**src/rtl/morse_tx_encoder.sv**
```systemverilog
`default_nettype none
// ============================================================================
//  Module   : morse_tx_encoder
//  Purpose  : Sends one letter (A..Z) as International Morse on a keying line.
//  Revision : 1.0  initial release
// ============================================================================
module morse_tx_encoder #(
  parameter int DOT_TIME  = 20,
  parameter int DASH_TIME = 60,
  parameter int GAP_TIME  = 10,
  parameter int CHAR_GAP  = 40
) (
  input  logic       clk,
  input  logic       rst,
  input  logic       start_i,
  input  logic [4:0] letter_i,
  input  logic       abort_i,
  output logic       ready_o,
  output logic       key_o,
  output logic       done_o,
  output logic       err_o
);

  // Timers count down to zero, so each interval loads its length minus one.
  localparam logic [6:0] c_DOT_LOAD  = 7'(DOT_TIME - 1);
  localparam logic [6:0] c_DASH_LOAD = 7'(DASH_TIME - 1);
  localparam logic [6:0] c_GAP_LOAD  = 7'(GAP_TIME - 1);
  localparam logic [6:0] c_CGAP_LOAD = 7'(CHAR_GAP - 1);

  typedef enum logic [1:0] {
    S_IDLE  = 2'd0,
    S_MARK  = 2'd1,
    S_SPACE = 2'd2,
    S_CGAP  = 2'd3
  } state_t;

  state_t     r_state;
  logic [6:0] r_timer;
  logic [3:0] r_shift;
  logic [2:0] r_len;
  logic [2:0] r_idx;

  logic [6:0] w_pat;
  logic [3:0] w_aligned;
  logic       w_last;

  always_comb begin
    w_pat = 7'd0;
    case (letter_i)
      5'd0:  w_pat = {3'd2, 4'b0001};
      5'd1:  w_pat = {3'd4, 4'b1000};
      5'd2:  w_pat = {3'd4, 4'b1010};
      5'd3:  w_pat = {3'd3, 4'b0100};
      5'd4:  w_pat = {3'd1, 4'b0000};
      5'd5:  w_pat = {3'd4, 4'b0010};
      5'd6:  w_pat = {3'd3, 4'b0110};
      5'd7:  w_pat = {3'd4, 4'b0000};
      5'd8:  w_pat = {3'd2, 4'b0000};
      5'd9:  w_pat = {3'd4, 4'b0111};
      5'd10: w_pat = {3'd3, 4'b0101};
      5'd11: w_pat = {3'd4, 4'b0100};
      5'd12: w_pat = {3'd2, 4'b0011};
      5'd13: w_pat = {3'd2, 4'b0010};
      5'd14: w_pat = {3'd3, 4'b0111};
      5'd15: w_pat = {3'd4, 4'b0110};
      5'd16: w_pat = {3'd4, 4'b1101};
      5'd17: w_pat = {3'd3, 4'b0010};
      5'd18: w_pat = {3'd3, 4'b0000};
      5'd19: w_pat = {3'd1, 4'b0001};
      5'd20: w_pat = {3'd3, 4'b0001};
      5'd21: w_pat = {3'd4, 4'b0001};
      5'd22: w_pat = {3'd3, 4'b0011};
      5'd23: w_pat = {3'd4, 4'b1001};
      5'd24: w_pat = {3'd4, 4'b1011};
      5'd25: w_pat = {3'd4, 4'b1100};
      default: w_pat = 7'd0;
    endcase
  end

  // Left-justify the code so the current element is always r_shift[3].
  assign w_aligned = w_pat[3:0] << (3'd4 - w_pat[6:4]);
  assign w_last    = (r_idx + 3'd1) >= r_len;

  always_ff @(posedge clk or posedge rst) begin
    if (rst) begin
      r_state <= S_IDLE;
      r_timer <= 7'd0;
      r_shift <= 4'd0;
      r_len   <= 3'd0;
      r_idx   <= 3'd0;
      ready_o <= 1'b1;
      key_o   <= 1'b0;
      done_o  <= 1'b0;
      err_o   <= 1'b0;
    end else begin
      done_o <= 1'b0;
      err_o  <= 1'b0;
      if (r_state == S_IDLE) begin
        if (start_i) begin
          if (letter_i <= 5'd25) begin
            r_state <= S_MARK;
            r_shift <= w_aligned;
            r_len   <= w_pat[6:4];
            r_idx   <= 3'd0;
            r_timer <= w_aligned[3] ? c_DASH_LOAD : c_DOT_LOAD;
            key_o   <= 1'b1;
            ready_o <= 1'b0;
          end else begin
            err_o <= 1'b1;
          end
        end
      end else if (abort_i) begin
        r_state <= S_IDLE;
        r_timer <= 7'd0;
        key_o   <= 1'b0;
        ready_o <= 1'b1;
      end else if (r_timer != 7'd0) begin
        r_timer <= r_timer - 7'd1;
      end else begin
        case (r_state)
          S_MARK: begin
            key_o <= 1'b0;
            if (w_last) begin
              r_state <= S_CGAP;
              r_timer <= c_CGAP_LOAD;
            end else begin
              r_state <= S_SPACE;
              r_timer <= c_GAP_LOAD;
              r_shift <= {r_shift[2:0], 1'b0};
              r_idx   <= r_idx + 3'd1;
            end
          end
          S_SPACE: begin
            r_state <= S_MARK;
            r_timer <= r_shift[3] ? c_DASH_LOAD : c_DOT_LOAD;
            key_o   <= 1'b1;
          end
          S_CGAP: begin
            r_state <= S_IDLE;
            done_o  <= 1'b1;
            ready_o <= 1'b1;
          end
          default: begin
            r_state <= S_IDLE;
            key_o   <= 1'b0;
            ready_o <= 1'b1;
          end
        endcase
      end
    end
  end

endmodule
`default_nettype wire

```
**config.mk**
```make
export PLATFORM = ihp-sg13g2
export DESIGN_NAME = morse_tx_encoder
export DESIGN_NICKNAME = d
export VERILOG_FILES = /design/src/rtl/morse_tx_encoder.sv
export SDC_FILE = /design/constraint.sdc
export NUM_CORES = 1
export LEC_CHECK = 0
export BUFFER_PORTS_ARGS = -buffer_cell sg13g2_buf_2
export CORE_UTILIZATION = 54
export DETAILED_ROUTE_END_ITERATION = 10
export PLACE_DENSITY = 0.75
export SYNTH_ARGS = -nofsm -noshare
export SYNTH_HDL_FRONTEND = slang
export SYNTH_SLANG_ARGS = --single-unit
```
**constraint.sdc**
```tcl
create_clock -name clk -period 1.3 [get_ports clk]
set_clock_uncertainty 0.05 [all_clocks]
set_input_delay 0.325 -clock clk [delete_from_list [all_inputs] [get_ports clk]]
set_output_delay 0.325 -clock clk [all_outputs]
set_load 0.01 [all_outputs]
```
# Yosys cells after proc, flatten, opt, wreduce, memory -nomap -nowiden
# Memories as Yosys holds them, arrays and structs flattened.
# Index checks and enable logic that the tools add are counted.
[classes]
n_addsub = 3
n_lt_le_gt_ge = 2
n_eq_ne = 11
shifts = 1
muxes = 49
n_reduce_logical = 11
[ops]
columns = ["op", "n"]
rows = [
  ["$mux 7", 5],
  ["$mux 4", 7],
  ["$mux 3", 7],
  ["$mux 1", 19],
  ["$mux 6", 3],
  ["$pmux 7 s2", 1],
  ["$mux 2", 5],
  ["$reduce_and 3->1", 3],
  ["$reduce_and 4->1", 2],
  ["$reduce_bool 7->1", 1],
  ["$sub 7x1->7 const B", 1],
  ["$ne 2x1->1 const B", 3],
  ["$ne 3x3->1 const B", 2],
  ["$reduce_and 6->1", 1],
  ["$le 5x5->1 const B", 1],
  ["$reduce_bool 5->1", 1],
  ["$eq 2x2->1 const B", 2],
  ["$ne 2x2->1 const B", 2],
  ["$pmux 2 s2", 1],
  ["$shl 4x3->4", 1],
  ["$add 3x1->3 const B", 1],
  ["$ge 3x3->1", 1],
  ["$ne 3x1->1 const B", 1],
  ["$sub 3x3->3 const A", 1],
  ["other kinds (5)", 5],
]
[totals]
regBits = 23
rom_bits = 224
input_bits = 9
output_inout_bits = 4
wordCells = 87
n_memories = 1
[mem_list]
columns = ["memory", "words", "word_bits", "rd", "rd_clocked_by_memory_dff", "write_ports", "line", "source"]
rows = [
  ["(no name shown)", 32, 7, 1, 0, 0, "49", "case (letter_i)"],
]

# Logic depth before layout (Yosys ltp)
# Gate-level depths: netlist (run 1).
[logic_depth]
ltp_word = 7
depth_mapped = 8
ltp_nobuf = 6

# Worst setup path after synthesis (run 1)
# OpenSTA, ideal clock, no wires.
[synth_timing]
path_type = "input to register"
from = "input letter_i[2]"
to = "register r_timer[3]"
setup_time_ns = 0.131
arrival_time_ns = 1.076
t_required_ns = 1.119
setup_slack_ns = 0.043
cell_stages = 7
path_buffers = 2
cell_sequence = "buf_1 buf_1 o21ai_1 a22oi_1 a21oi_1 nor3_1 o21ai_1"
[synth_between]
elab_chain_cells = 7
word_cells_on_any_way = 10
cone_classes = "1 x add/sub; 1 x order compare; 1 x eq/ne; 1 x shift; 4 x mux; 1 x reduce/logical; 1 x memory"
[synth_lines]
columns = ["element", "line", "source"]
rows = [
  ["from (decl)", "16", "input logic [4:0] letter_i,"],
  ["$mem_v2 32x7", "-", ""],
  ["$sub 3x3->3", "81", "assign w_aligned = w_pat[3:0] << (3'd4 - w_pat[6:4]);"],
  ["$shl 4x3->4", "81", ""],
  ["$mux 6", "105", "r_timer <= w_aligned[3] ? c_DASH_LOAD : c_DOT_LOAD;"],
  ["$mux 7", "100", "if (letter_i <= 5'd25) begin"],
  ["$mux 7", "99", "if (start_i) begin"],
  ["$mux 7", "98", "if (r_state == S_IDLE) begin"],
  ["to (signal assigned)", "105", ""],
  ["to (signal assigned)", "118", "r_timer <= r_timer - 7'd1;"],
  ["to (signal assigned)", "125", "r_timer <= c_CGAP_LOAD;"],
  ["to (decl)", "38", "logic [6:0] r_timer;"],
]
# Several ways; a longest one is shown, not always the timed one. The select of a mux whose other input is x is not followed.
# A chain may end at the register's enable or synchronous reset.

# Worst setup path after layout (run 1)
[layout_timing]
from = "register r_timer[3]"
to = "register r_timer[6]"
[layout_between]
elab_chain_cells = 4
word_cells_on_any_way = 7
cone_classes = "1 x add/sub; 3 x mux; 3 x reduce/logical"
[layout_lines]
columns = ["element", "line", "source"]
rows = [
  ["$sub 7x1->7 / $reduce_bool 7->1 (equally long branches)", "118, 117", ""],
  ["$mux 7", "117", "end else if (r_timer != 7'd0) begin"],
  ["$mux 7", "112", "end else if (abort_i) begin"],
  ["$mux 7", "98", ""],
]
# Several ways; a longest one is shown, not always the timed one.

==> summary.txt, run 1 <==
Commonest non-fill, non-tap cell in the layout -> buf_1
CP delay by family, top -> simple AND/OR/NAND/NOR gates
DP Area -> 0.00324 sq mm
Max_slew headroom -> 0.907
Yosys cell types -> 26
Max Used Layer -> Metal4
Vias in the first global route -> 1660
Placed cell count -> 258
Synthesis-to-finish area growth -> 15.9%
Post-route ant nets -> 0
Layout Nets -> 278
Die height -> 109 microns
CTS clock-pin slew for the worst setup and hold paths -> 0.04 ns
Hold Vio Cnt, Final -> 0
RSZ-0062 raised after global routing -> yes
Worst EP required -> 1.32 ns
Psw -> 836 uW
WL final -> 5550 microns
Vias per cell -> 6.52
Power density over the cells -> 798 mW/mm^2
Residual DRC -> 0
Slowest cell delay on critical path -> 0.23 ns
Critical R2R Capture -> r_timer[6]$_DFFE_PP0P_
Mean routed wirelength per cell -> 20.7 microns
R2R depth -> 7
First-pass GRT wire length -> 9220 microns
Ant. Diodes -> 0
CP max stage cell -> or4_1
Skew-Pair Late Insertion Delay -> 0.19 ns
Die area -> 0.0118 sq mm
Total track usage -> 0.0654
CP Capture Type -> register
Worst R2R Start -> r_timer[3]$_DFFE_PP0P_
Max Slew Vio Count -> 0
Number of clock sinks -> 23
Tap cells -> 0
Hold Startpoint -> r_len[0]$_DFFE_PP0P_
Leakage -> 0.130 uW
CTS tree -> built
Gpl congestion -> 0.534
Worst Hold Class -> reg2reg
Clock share of power -> 0.108
Yosys reg bits -> 23
Hold Buf Count CTS -> 0
Finished Cell Area -> 0.00339 sq mm
CP Max Fanout -> 5
CTS buffer count -> 5
Initial Utilization -> 0.559
Deepest clock path buffer count -> 2
Die Width -> 109 microns
Pint -> 1870 uW
Worst slew pin tran -> 0.234 ns
Mean Syn Cell Area -> 13.3 sq um
Wl on Metal2 -> 2840 microns
Highest-count cells in the layout ignoring fill and taps -> 34 x buf_1, 33 x o21ai_1, 22 x dfrbpq_1, 17 x a21oi_1, 16 x buf_2
Syn Nets -> 229
Max-fanout violation count -> 0
Switch share -> 0.309
Cell area after synthesis -> 0.00293 sq mm
Initial antenna violation count -> 0
DPL Wire Length -> 4320 microns
Synth Instances -> 220
Routed vias -> 1747
Final Critical Period -> 1.28 ns
Reg-to-reg slack, setup -> 0.02 ns
Core footprint -> 0.00524 sq mm
H-tree Lvls -> 2
Final Setup Violations -> 0
Metal3 WL -> 2450 microns
Status -> finished clean
Logic pwr share -> 0.364
Maximum VDD drop -> 6.69 mV
Hold Path End -> r_len[0]$_DFFE_PP0P_
Root cell of the clock tree -> buf_4
Pre-Repair DR Iteration Count -> 4
FP Rows -> 19
Share of layout cells above drive strength 1 -> 0.119
Tcrit/Tclk final -> 0.984
Number of primary I/O pins -> 13
Critical-path cell list -> or4_1 > nor3_2 > buf_1 > and2_2 > a22oi_1 > o21ai_1 > and2_1
Crit path buffers/inverters -> 1
CP arrival -> 1.30 ns
Synth Warn # -> 1
Max-Cap Viols -> 0
Sequential area share after synthesis -> 0.385
Highest Clock Rate -> 782 MHz
Metal4 wire len -> 257 microns
Total global routing overflow -> 0
Pin count of the biggest net entering global routing -> 9
Kind of critical path -> reg2reg
WHS Path Cells -> 2
1st-iter DRT viols -> 127
Reg power frac -> 0.528
Worst Setup Start Kind -> register
Number of port buffers -> 12
Non-filler cells, final -> 268
==> worst reg2reg max path, delay by kind of cell, from the launching register on <==
kind | cells | stage delay (ns)
AOI/OAI and AO/OA | 2 | 0.17
buffers and inverters | 1 | 0.12
DFF | 1 | 0.19
and+or+nand+nor | 4 | 0.64
==> kinds of logic (layout without fill, tap and decap cells) <==
| family | after synthesis | count (layout) | share of synthesized area |
|---|---|---|---|
| XOR/XNOR | 2 | 2 | 0.00992 |
| multiplexers | 3 | 3 | 0.0186 |
| buffers and inverters | 26 | 74 | 0.0595 |
| AND/OR/NAND/NOR | 90 | 90 | 0.269 |
| flip-flops | 23 | 23 | 0.385 |
| AO/OA/AOI/OAI | 76 | 76 | 0.258 |
==> through the flow <==
| stage | hold WS, ns | utilization | setup WS [ns] | setup TNS (ns) | power, uW |
|---|---|---|---|---|---|
| floorplan | 0.214 | - | 0.0426 | 0 | 2070 |
| global placement | 0.237 | 0.617 | 0.0205 | 0 | 2330 |
| detailed placement | 0.246 | 0.617 | 0.00132 | 0 | 2360 |
| CTS | 0.257 | 0.632 | 0.0239 | 0 | 2650 |
| global route | 0.270 | 0.648 | -0.0414 | -0.0717 | 2860 |
| finish | 0.253 | 0.648 | 0.0206 | 0 | 2710 |
==> routing by layer <==
metal | vias to the layer above | track usage
Metal5 | - | 0
Metal1 | 884 | -
Metal3 | 61 | 0.0987
Metal4 | 0 | 0
Metal2 | 802 | 0.173
==> cells in the mapped netlist, drive strengths merged <==
library cell  number  area [sq um]
nand4              1          10.9
or2                9          81.6
and3               2          25.4
nor2b              6          54.4
a221oi             2          29.0
nand2             15           109
nand3b             1          12.7
inv               14          76.2
and2               7          63.5
o21ai             33           299
a21o               7          88.9
a22oi             14           152
nand2b            15           136
nand3              8          72.6
or4                1          14.5
buf               12          98.0
mux2               3          54.4
dfrbpq            23          1130
nor2              15           109
xor2               2          29.0
a21oi             20           187
nor3              10          98.0
==> flip-flops by register name, indices dropped and copies added, names as in the netlist <==
name / cells
err_o: 1
done_o: 1
ready_o: 1
r_timer: 7
key_o: 1
r_state: 2
r_idx: 3
r_shift: 4
r_len: 3
==> cell type report <==
class	instances	area (sq um)
Timing Repair Buffer	54	468
Inverter	14	76.2
Clock inverter	1	5.44
Multi-Input combinational cell	171	1640
Clock buffer	5	72.6
Sequential cell	23	1130
Fill cell	286	1850
==> worst max path at each step <==
stage                           start                     end  depth (start not counted)
2_1_floorplan             letter_i[2]  r_timer[3]$_DFFE_PP0P_                          7
3_3_place_gp              letter_i[2]         err_o$_DFF_PP0_                          7
3_5_place_dp              letter_i[2]  r_shift[1]$_DFFE_PP0P_                          8
4_1_cts        r_timer[2]$_DFFE_PP0P_  r_timer[6]$_DFFE_PP0P_                          7
5_1_grt        r_timer[1]$_DFFE_PP0P_  r_timer[6]$_DFFE_PP0P_                          7
6_report       r_timer[3]$_DFFE_PP0P_  r_timer[6]$_DFFE_PP0P_                          7
==> power by group through the flow <==
stage | logic [uW] | clock network (uW) | registers (uW)
5_1_grt | 1090 | 324 | 1450
6_report | 984 | 293 | 1430
2_1_floorplan | 654 | 0 | 1420
4_1_cts | 924 | 299 | 1430
3_5_place_dp | 920 | 0 | 1440
3_3_place_gp | 892 | 0 | 1440
==> timing repair <==
item,in CTS,in global routing
setup buffers,0,4
gates resized for setup,0,8
setup endpoints to repair,0,10
No activity file was read; power rests on OpenSTA's default activity.
==> run 2, diff against run 1 <==
--- a/config.mk
+++ b/config.mk
@@ -6,9 +6,12 @@
 export NUM_CORES = 1
 export LEC_CHECK = 0
 export BUFFER_PORTS_ARGS = -buffer_cell sg13g2_buf_2
-export CORE_UTILIZATION = 54
+export CELL_PAD_IN_SITES_DETAIL_PLACEMENT = 2
+export CELL_PAD_IN_SITES_GLOBAL_PLACEMENT = 2
+export CORE_MARGIN = 20
+export CORE_UTILIZATION = 34
 export DETAILED_ROUTE_END_ITERATION = 10
-export PLACE_DENSITY = 0.75
+export PLACE_DENSITY = 0.74
 export SYNTH_ARGS = -nofsm -noshare
 export SYNTH_HDL_FRONTEND = slang
 export SYNTH_SLANG_ARGS = --single-unit
==> summary.txt, run 2 (synthesized netlist as in run 1, its figures left out) <==
Total global routing overflow -> 0 (unchanged)
WL final -> 7640 microns (+38%)
Largest regs -> r_timer x7, r_shift x4
Highest-count cells in the layout ignoring fill and taps -> 44 x buf_1, 33 x o21ai_1, 22 x dfrbpq_1, 19 x buf_2, 16 x a21oi_1
Root cell of the clock tree -> buf_4
Final Critical Period -> 1.30 ns (+0.0210 ns)
Core footprint -> 0.00805 sq mm (+54%)
Max-fanout violation count -> 0 (unchanged)
Worst R2R Start -> r_timer[1]$_DFFE_PP0P_
Final Hold Slack -> 0.257 ns (+0.00431 ns)
1st-iter DRT viols -> 98 (-23%)
Kind of critical path -> reg2reg
Crit path buffers/inverters -> 2 (+1)
GR Util Metal4 -> 0 (unchanged)
Share of layout cells above drive strength 1 -> 0.132 (+0.0123)
Max-Cap Viols -> 0 (unchanged)
Die area -> 0.0176 sq mm (+49%)
Gpl congestion -> 0.471 (-12%)
Critical-path cell list -> or4_1 > nor3_2 > nand3_1 > o21ai_1 > buf_2 > buf_1 > o21ai_1
Vias in the first global route -> 1896 (+14%)
Vias per cell -> 6.36 (-2.4%)
CP arrival -> 1.32 ns (+0.02 ns)
Violated checks -> negative setup slack
Slowest cell delay on critical path -> 0.24 ns (about the same)
Layout Nets -> 291 (+4.7%)
First-pass GRT wire length -> 12100 microns (+32%)
Finished Cell Area -> 0.00352 sq mm (+3.7%)
Deepest clock path buffer count -> 2 (unchanged)
Worst EP required -> 1.32 ns (about the same)
Max FFs per register -> 7 (unchanged)
Commonest non-fill, non-tap cell in the layout -> buf_1
RSZ-0062 raised after global routing -> yes
Routing usage on Metal2 -> 0.173 (about the same)
FP Rows -> 23 (+4)
Ant. Diodes -> 0 (unchanged)
H-tree Lvls -> 2 (unchanged)
Pin count of the biggest net entering global routing -> 9 (unchanged)
Fill cell count -> 589 (+110%)
Residual DRC -> 0 (unchanged)
Tap cells -> 0 (unchanged)
Total track usage -> 0.0600 (-0.00548)
CP Max Fanout -> 7 (+2)
Crit path from -> r_timer[1]$_DFFE_PP0P_
DPL Wire Length -> 5990 microns (+39%)
Power density over the cells -> 808 mW/mm^2 (+1.3%)
Metal3 Usage GRT -> 0.0790 (-0.0197)
Non-filler cells, final -> 281 (+4.9%)
CP max stage cell -> or4_1
Final Setup Violations -> 1 (+1)
GR peak layer -> Metal2
CTS tree -> built
Worst Hold Class -> in2reg
Mean routed wirelength per cell -> 27.2 microns (+31%)
CP Capture Type -> register
Hold Vio Cnt, Final -> 0 (unchanged)
Setup ws final -> -0.000407 ns (-0.0210 ns)
Skew-Pair Late Insertion Delay -> 0.19 ns (about the same)
Highest Clock Rate -> 769 MHz (-1.6%)
Worst slew pin tran -> 0.231 ns (-0.00290 ns)
Die height -> 133 microns (+22%)
Worst Setup Start Kind -> register
CTS buffer count -> 5 (unchanged)
Routed vias -> 1788 (+2.3%)
Post-route ant nets -> 0 (unchanged)
Biggest register -> r_timer
Max Slew Vio Count -> 0 (unchanged)
Initial Utilization -> 0.364 (-0.195)
Tcrit/Tclk final -> 1.00 (+0.0161)
Pre-Repair DR Iteration Count -> 4 (unchanged)
Hold Startpoint -> start_i
Placed cell count -> 265 (+2.7%)
Synthesis-to-finish area growth -> 20.1%
Most used cell, CP -> o21ai_1
Number of clock sinks -> 23 (unchanged)
Number of port buffers -> 12 (unchanged)
Max_slew headroom -> 0.908 (+0.00116)
CP delay by family, top -> simple AND/OR/NAND/NOR gates
Status -> finished with violations
DP Area -> 0.00328 sq mm (+1.5%)
Number of primary I/O pins -> 13 (unchanged)
Initial antenna violation count -> 0 (unchanged)
Leakage -> 0.285 uW (+120%)
CTS clock-pin slew for the worst setup and hold paths -> 0.05 ns (about the same)
Maximum VDD drop -> 5.81 mV (-13%)
Die Width -> 133 microns (+22%)
## run 2: layer usage
metal	routed length (microns)	up-vias	part of all wire
Metal5	0	-	0
Metal2	4710	851	0.62
Metal1	-	910	-
Metal3	2790	27	0.37
Metal4	137	0	0.018
## run 2: final cells by class
cell class / count / area, sq um / share of cell area
clock buffer: 5 / 72.6 / 0.0206
clock inverter: 1 / 5.44 / 0.00155
inverter: 14 / 76.2 / 0.0217
multi-input combinational: 171 / 1660 / 0.471
sequential: 23 / 1130 / 0.321
timing repair buffer: 67 / 577 / 0.164
## run 2: worst paths after layout
path                                                to  slack, ns  cells past startpoint
worst max-delay path            r_timer[2]$_DFFE_PP0P_    -0.0004                      7
worst min-delay path                   err_o$_DFF_PP0_       0.26                      3
worst max register to register  r_timer[2]$_DFFE_PP0P_    -0.0004                      7
worst min register to register  r_timer[6]$_DFFE_PP0P_       0.27                      1
max in group asynchronous         r_len[2]$_DFFE_PP0P_       0.52                      3
min in group asynchronous         r_idx[1]$_DFFE_PP0P_       0.45                      2
## run 2: worst min-delay path, cell delays in order
cell and delay, ns:
buf_2 0.07, nand3_1 0.04, nor3_1 0.04
## run 2: report_power, final
group | total (uW) | internal, uW | switching, uW
logic | 1090 | 445 | 641
registers | 1450 | 1300 | 144
clock network | 312 | 145 | 167
total | 2840 | 1890 | 952
## run 2: timing repair
item | in CTS | in global routing
pin swaps | 4 | 10
hold buffers | 0 | 0
resized for setup | 4 | 11
setup buffers | 6 | 5
setup endpoints to repair | 7 | 15
## run 2: metrics by stage
stage | power [uW] | TNS, ns | setup WS (ns) | util
after floorplan | 2070 | 0 | 0.0426 | -
after global placement | 2370 | -0.00920 | -0.00920 | 0.408
after detailed placement | 2450 | -0.213 | -0.0543 | 0.408
after CTS | 2790 | -0.000895 | -0.000895 | 0.424
after global routing | 3000 | -0.397 | -0.0858 | 0.437
final | 2840 | -0.000407 | -0.000407 | 0.437
==> run 3, diff against run 2 <==
--- a/config.mk
+++ b/config.mk
@@ -5,7 +5,7 @@
 export SDC_FILE = /design/constraint.sdc
 export NUM_CORES = 1
 export LEC_CHECK = 0
-export BUFFER_PORTS_ARGS = -buffer_cell sg13g2_buf_2
+export BUFFER_PORTS_ARGS = -buffer_cell sg13g2_buf_4
 export CELL_PAD_IN_SITES_DETAIL_PLACEMENT = 2
 export CELL_PAD_IN_SITES_GLOBAL_PLACEMENT = 2
 export CORE_MARGIN = 20
==> summary.txt, run 3 (synthesized netlist as in run 1, its figures left out) <==
Status -> finished clean
Worst slew pin tran -> 0.249 ns (+0.0186 ns)
First-pass GRT wire length -> 12200 microns (+0.77%)
Pre-Repair DR Iteration Count -> 4 (unchanged)
Max Used Layer -> Metal4
1st-iter DRT viols -> 105 (+7.1%)
Tap cells -> 0 (unchanged)
Crit path buffers/inverters -> 2 (unchanged)
Number of clock sinks -> 23 (unchanged)
Root cell of the clock tree -> buf_4
Initial antenna violation count -> 0 (unchanged)
Number of primary I/O pins -> 13 (unchanged)
Max-fanout violation count -> 0 (unchanged)
Highest-count cells in the layout ignoring fill and taps -> 40 x buf_1, 33 x o21ai_1, 21 x dfrbpq_1, 19 x a21oi_1, 18 x buf_4
CTS tree -> built
DP Area -> 0.00336 sq mm (+2.4%)
Hold Vio Cnt, Final -> 0 (unchanged)
Vias per cell -> 6.47 (+1.7%)
WL final -> 7630 microns (-0.17%)
Synthesis-to-finish area growth -> 19.8%
Post-route ant nets -> 0 (unchanged)
Biggest register -> r_timer
Die height -> 133 microns (unchanged)
Deepest clock path buffer count -> 2 (unchanged)
Total global routing overflow -> 0 (unchanged)
Wl on Metal2 -> 4670 microns (-0.85%)
Core footprint -> 0.00805 sq mm (unchanged)
Setup ws final -> 0.00306 ns (+0.00347 ns)
Worst Hold Class -> in2reg
Layout Nets -> 285 (-2.1%)
Largest regs -> r_timer x7, r_shift x4
CP Capture Type -> register
Non-filler cells, final -> 275 (-2.1%)
Dpl ws -> -0.0764 ns (-0.0221 ns)
Leakage -> 0.290 uW (+1.7%)
Ant. Diodes -> 0 (unchanged)
WHS Path Cells -> 3 (unchanged)
Final Setup Violations -> 0 (-1)
CTS buffer count -> 5 (unchanged)
Max Slew Vio Count -> 0 (unchanged)
Critical-path cell list -> or4_1 > nor3_2 > buf_2 > nand3_1 > o21ai_1 > buf_8 > o21ai_1 > o21ai_1
Total track usage -> 0.0618 (+0.00185)
Mean routed wirelength per cell -> 27.7 microns (+2.0%)
Max-Cap Viols -> 0 (unchanged)
Vias in the first global route -> 1897 (+0.053%)
H-tree Lvls -> 2 (unchanged)
Slowest cell delay on critical path -> 0.23 ns (about the same)
Initial Utilization -> 0.364 (unchanged)
Kind of critical path -> reg2reg
Hold Buf Count CTS -> 0 (unchanged)
CP arrival -> 1.31 ns (about the same)
CTS clock-pin slew for the worst setup and hold paths -> 0.05 ns (about the same)
FP Rows -> 23 (unchanged)
Max_slew headroom -> 0.901 (-0.00743)
Highest Clock Rate -> 771 MHz (+0.27%)
Maximum VDD drop -> 5.02 mV (-14%)
CP max stage cell -> or4_1
Routed vias -> 1779 (-0.50%)
Skew-Pair Late Insertion Delay -> 0.19 ns (about the same)
Metal4 wire len -> 78 microns (-43%)
Final Critical Period -> 1.30 ns (-0.00347 ns)
CP Max Fanout -> 7 (unchanged)
Worst Setup Start Kind -> register
Share of layout cells above drive strength 1 -> 0.124 (-0.00804)
Placed cell count -> 266 (+0.38%)
Die area -> 0.0176 sq mm (unchanged)
Max FFs per register -> 7 (unchanged)
CP delay by family, top -> simple AND/OR/NAND/NOR gates
R2R depth -> 8 (+1)
Residual DRC -> 0 (unchanged)
Commonest non-fill, non-tap cell in the layout -> buf_1
Metal3 WL -> 2880 microns (+3.1%)
DPL Wire Length -> 6000 microns (+0.12%)
Die Width -> 133 microns (unchanged)
Tcrit/Tclk final -> 0.998 (-0.00267)
Number of port buffers -> 12 (unchanged)
Pin count of the biggest net entering global routing -> 9 (unchanged)
Most used cell, CP -> o21ai_1
RSZ-0062 raised after global routing -> yes
Finished Cell Area -> 0.00351 sq mm (-0.31%)
Worst EP required -> 1.31 ns (about the same)
Power density over the cells -> 820 mW/mm^2 (+1.4%)
Worst path depth -> 8 (+1)
Gpl congestion -> 0.478 (+1.4%)
-- run 3: stage by stage --
stage | utilization | hold slack, ns | total power, uW | TNS, ns
6_report | 0.435 | 0.245 | 2880 | 0
5_1_grt | 0.435 | 0.248 | 3050 | -0.347
4_1_cts | 0.431 | 0.241 | 2860 | 0
3_5_place_dp | 0.417 | 0.242 | 2510 | -0.287
3_3_place_gp | 0.417 | 0.231 | 2440 | -0.102
2_1_floorplan | - | 0.214 | 2070 | 0
-- run 3: tightest hold or removal path: stages --
cell     delay [ns]
buf_4          0.06
nand3_1        0.03
nor3_1         0.04
-- run 3: metal layers --
| layer | up-vias | global-route usage |
|---|---|---|
| Metal1 | 897 | - |
| Metal2 | 857 | 0.178 |
| Metal3 | 25 | 0.0817 |
| Metal4 | 0 | 0 |
| Metal5 | - | 0 |
-- run 3: area by class of cell --
type	instances	area, sq um
Fill cell	577	4550
Clock buffer	5	72.6
Clock inverter	1	5.44
Multi-Input combinational cell	171	1640
Timing Repair Buffer	61	581
Inverter	14	76.2
Sequential cell	23	1130
-- run 3: power by group --
group	total (uW)	internal, uW	switching [uW]
clock	308	144	163
combinational	1150	480	666
sequential	1420	1300	118
total	2880	1930	947
-- run 3: worst paths after layout --
kind                                        start                endpoint  slack, ns
hold / removal                            start_i         err_o$_DFF_PP0_       0.25
max in group asynchronous                     rst     ready_o$_DFFE_PP1P_       0.50
setup reg to reg           r_timer[1]$_DFFE_PP0P_  r_timer[2]$_DFFE_PP0P_      0.003
setup / recovery           r_timer[1]$_DFFE_PP0P_  r_timer[2]$_DFFE_PP0P_      0.003
min in group asynchronous                     rst  r_timer[5]$_DFFE_PP0P_       0.38
hold reg to reg            r_timer[6]$_DFFE_PP0P_  r_timer[6]$_DFFE_PP0P_       0.25
-- run 3: repair_timing --
item / CTS / global route
gates resized for setup: 0 / 9
endpoints found under the setup margin: 5 / 15
setup buffers: 2 / 1
pin swaps: 1 / 4
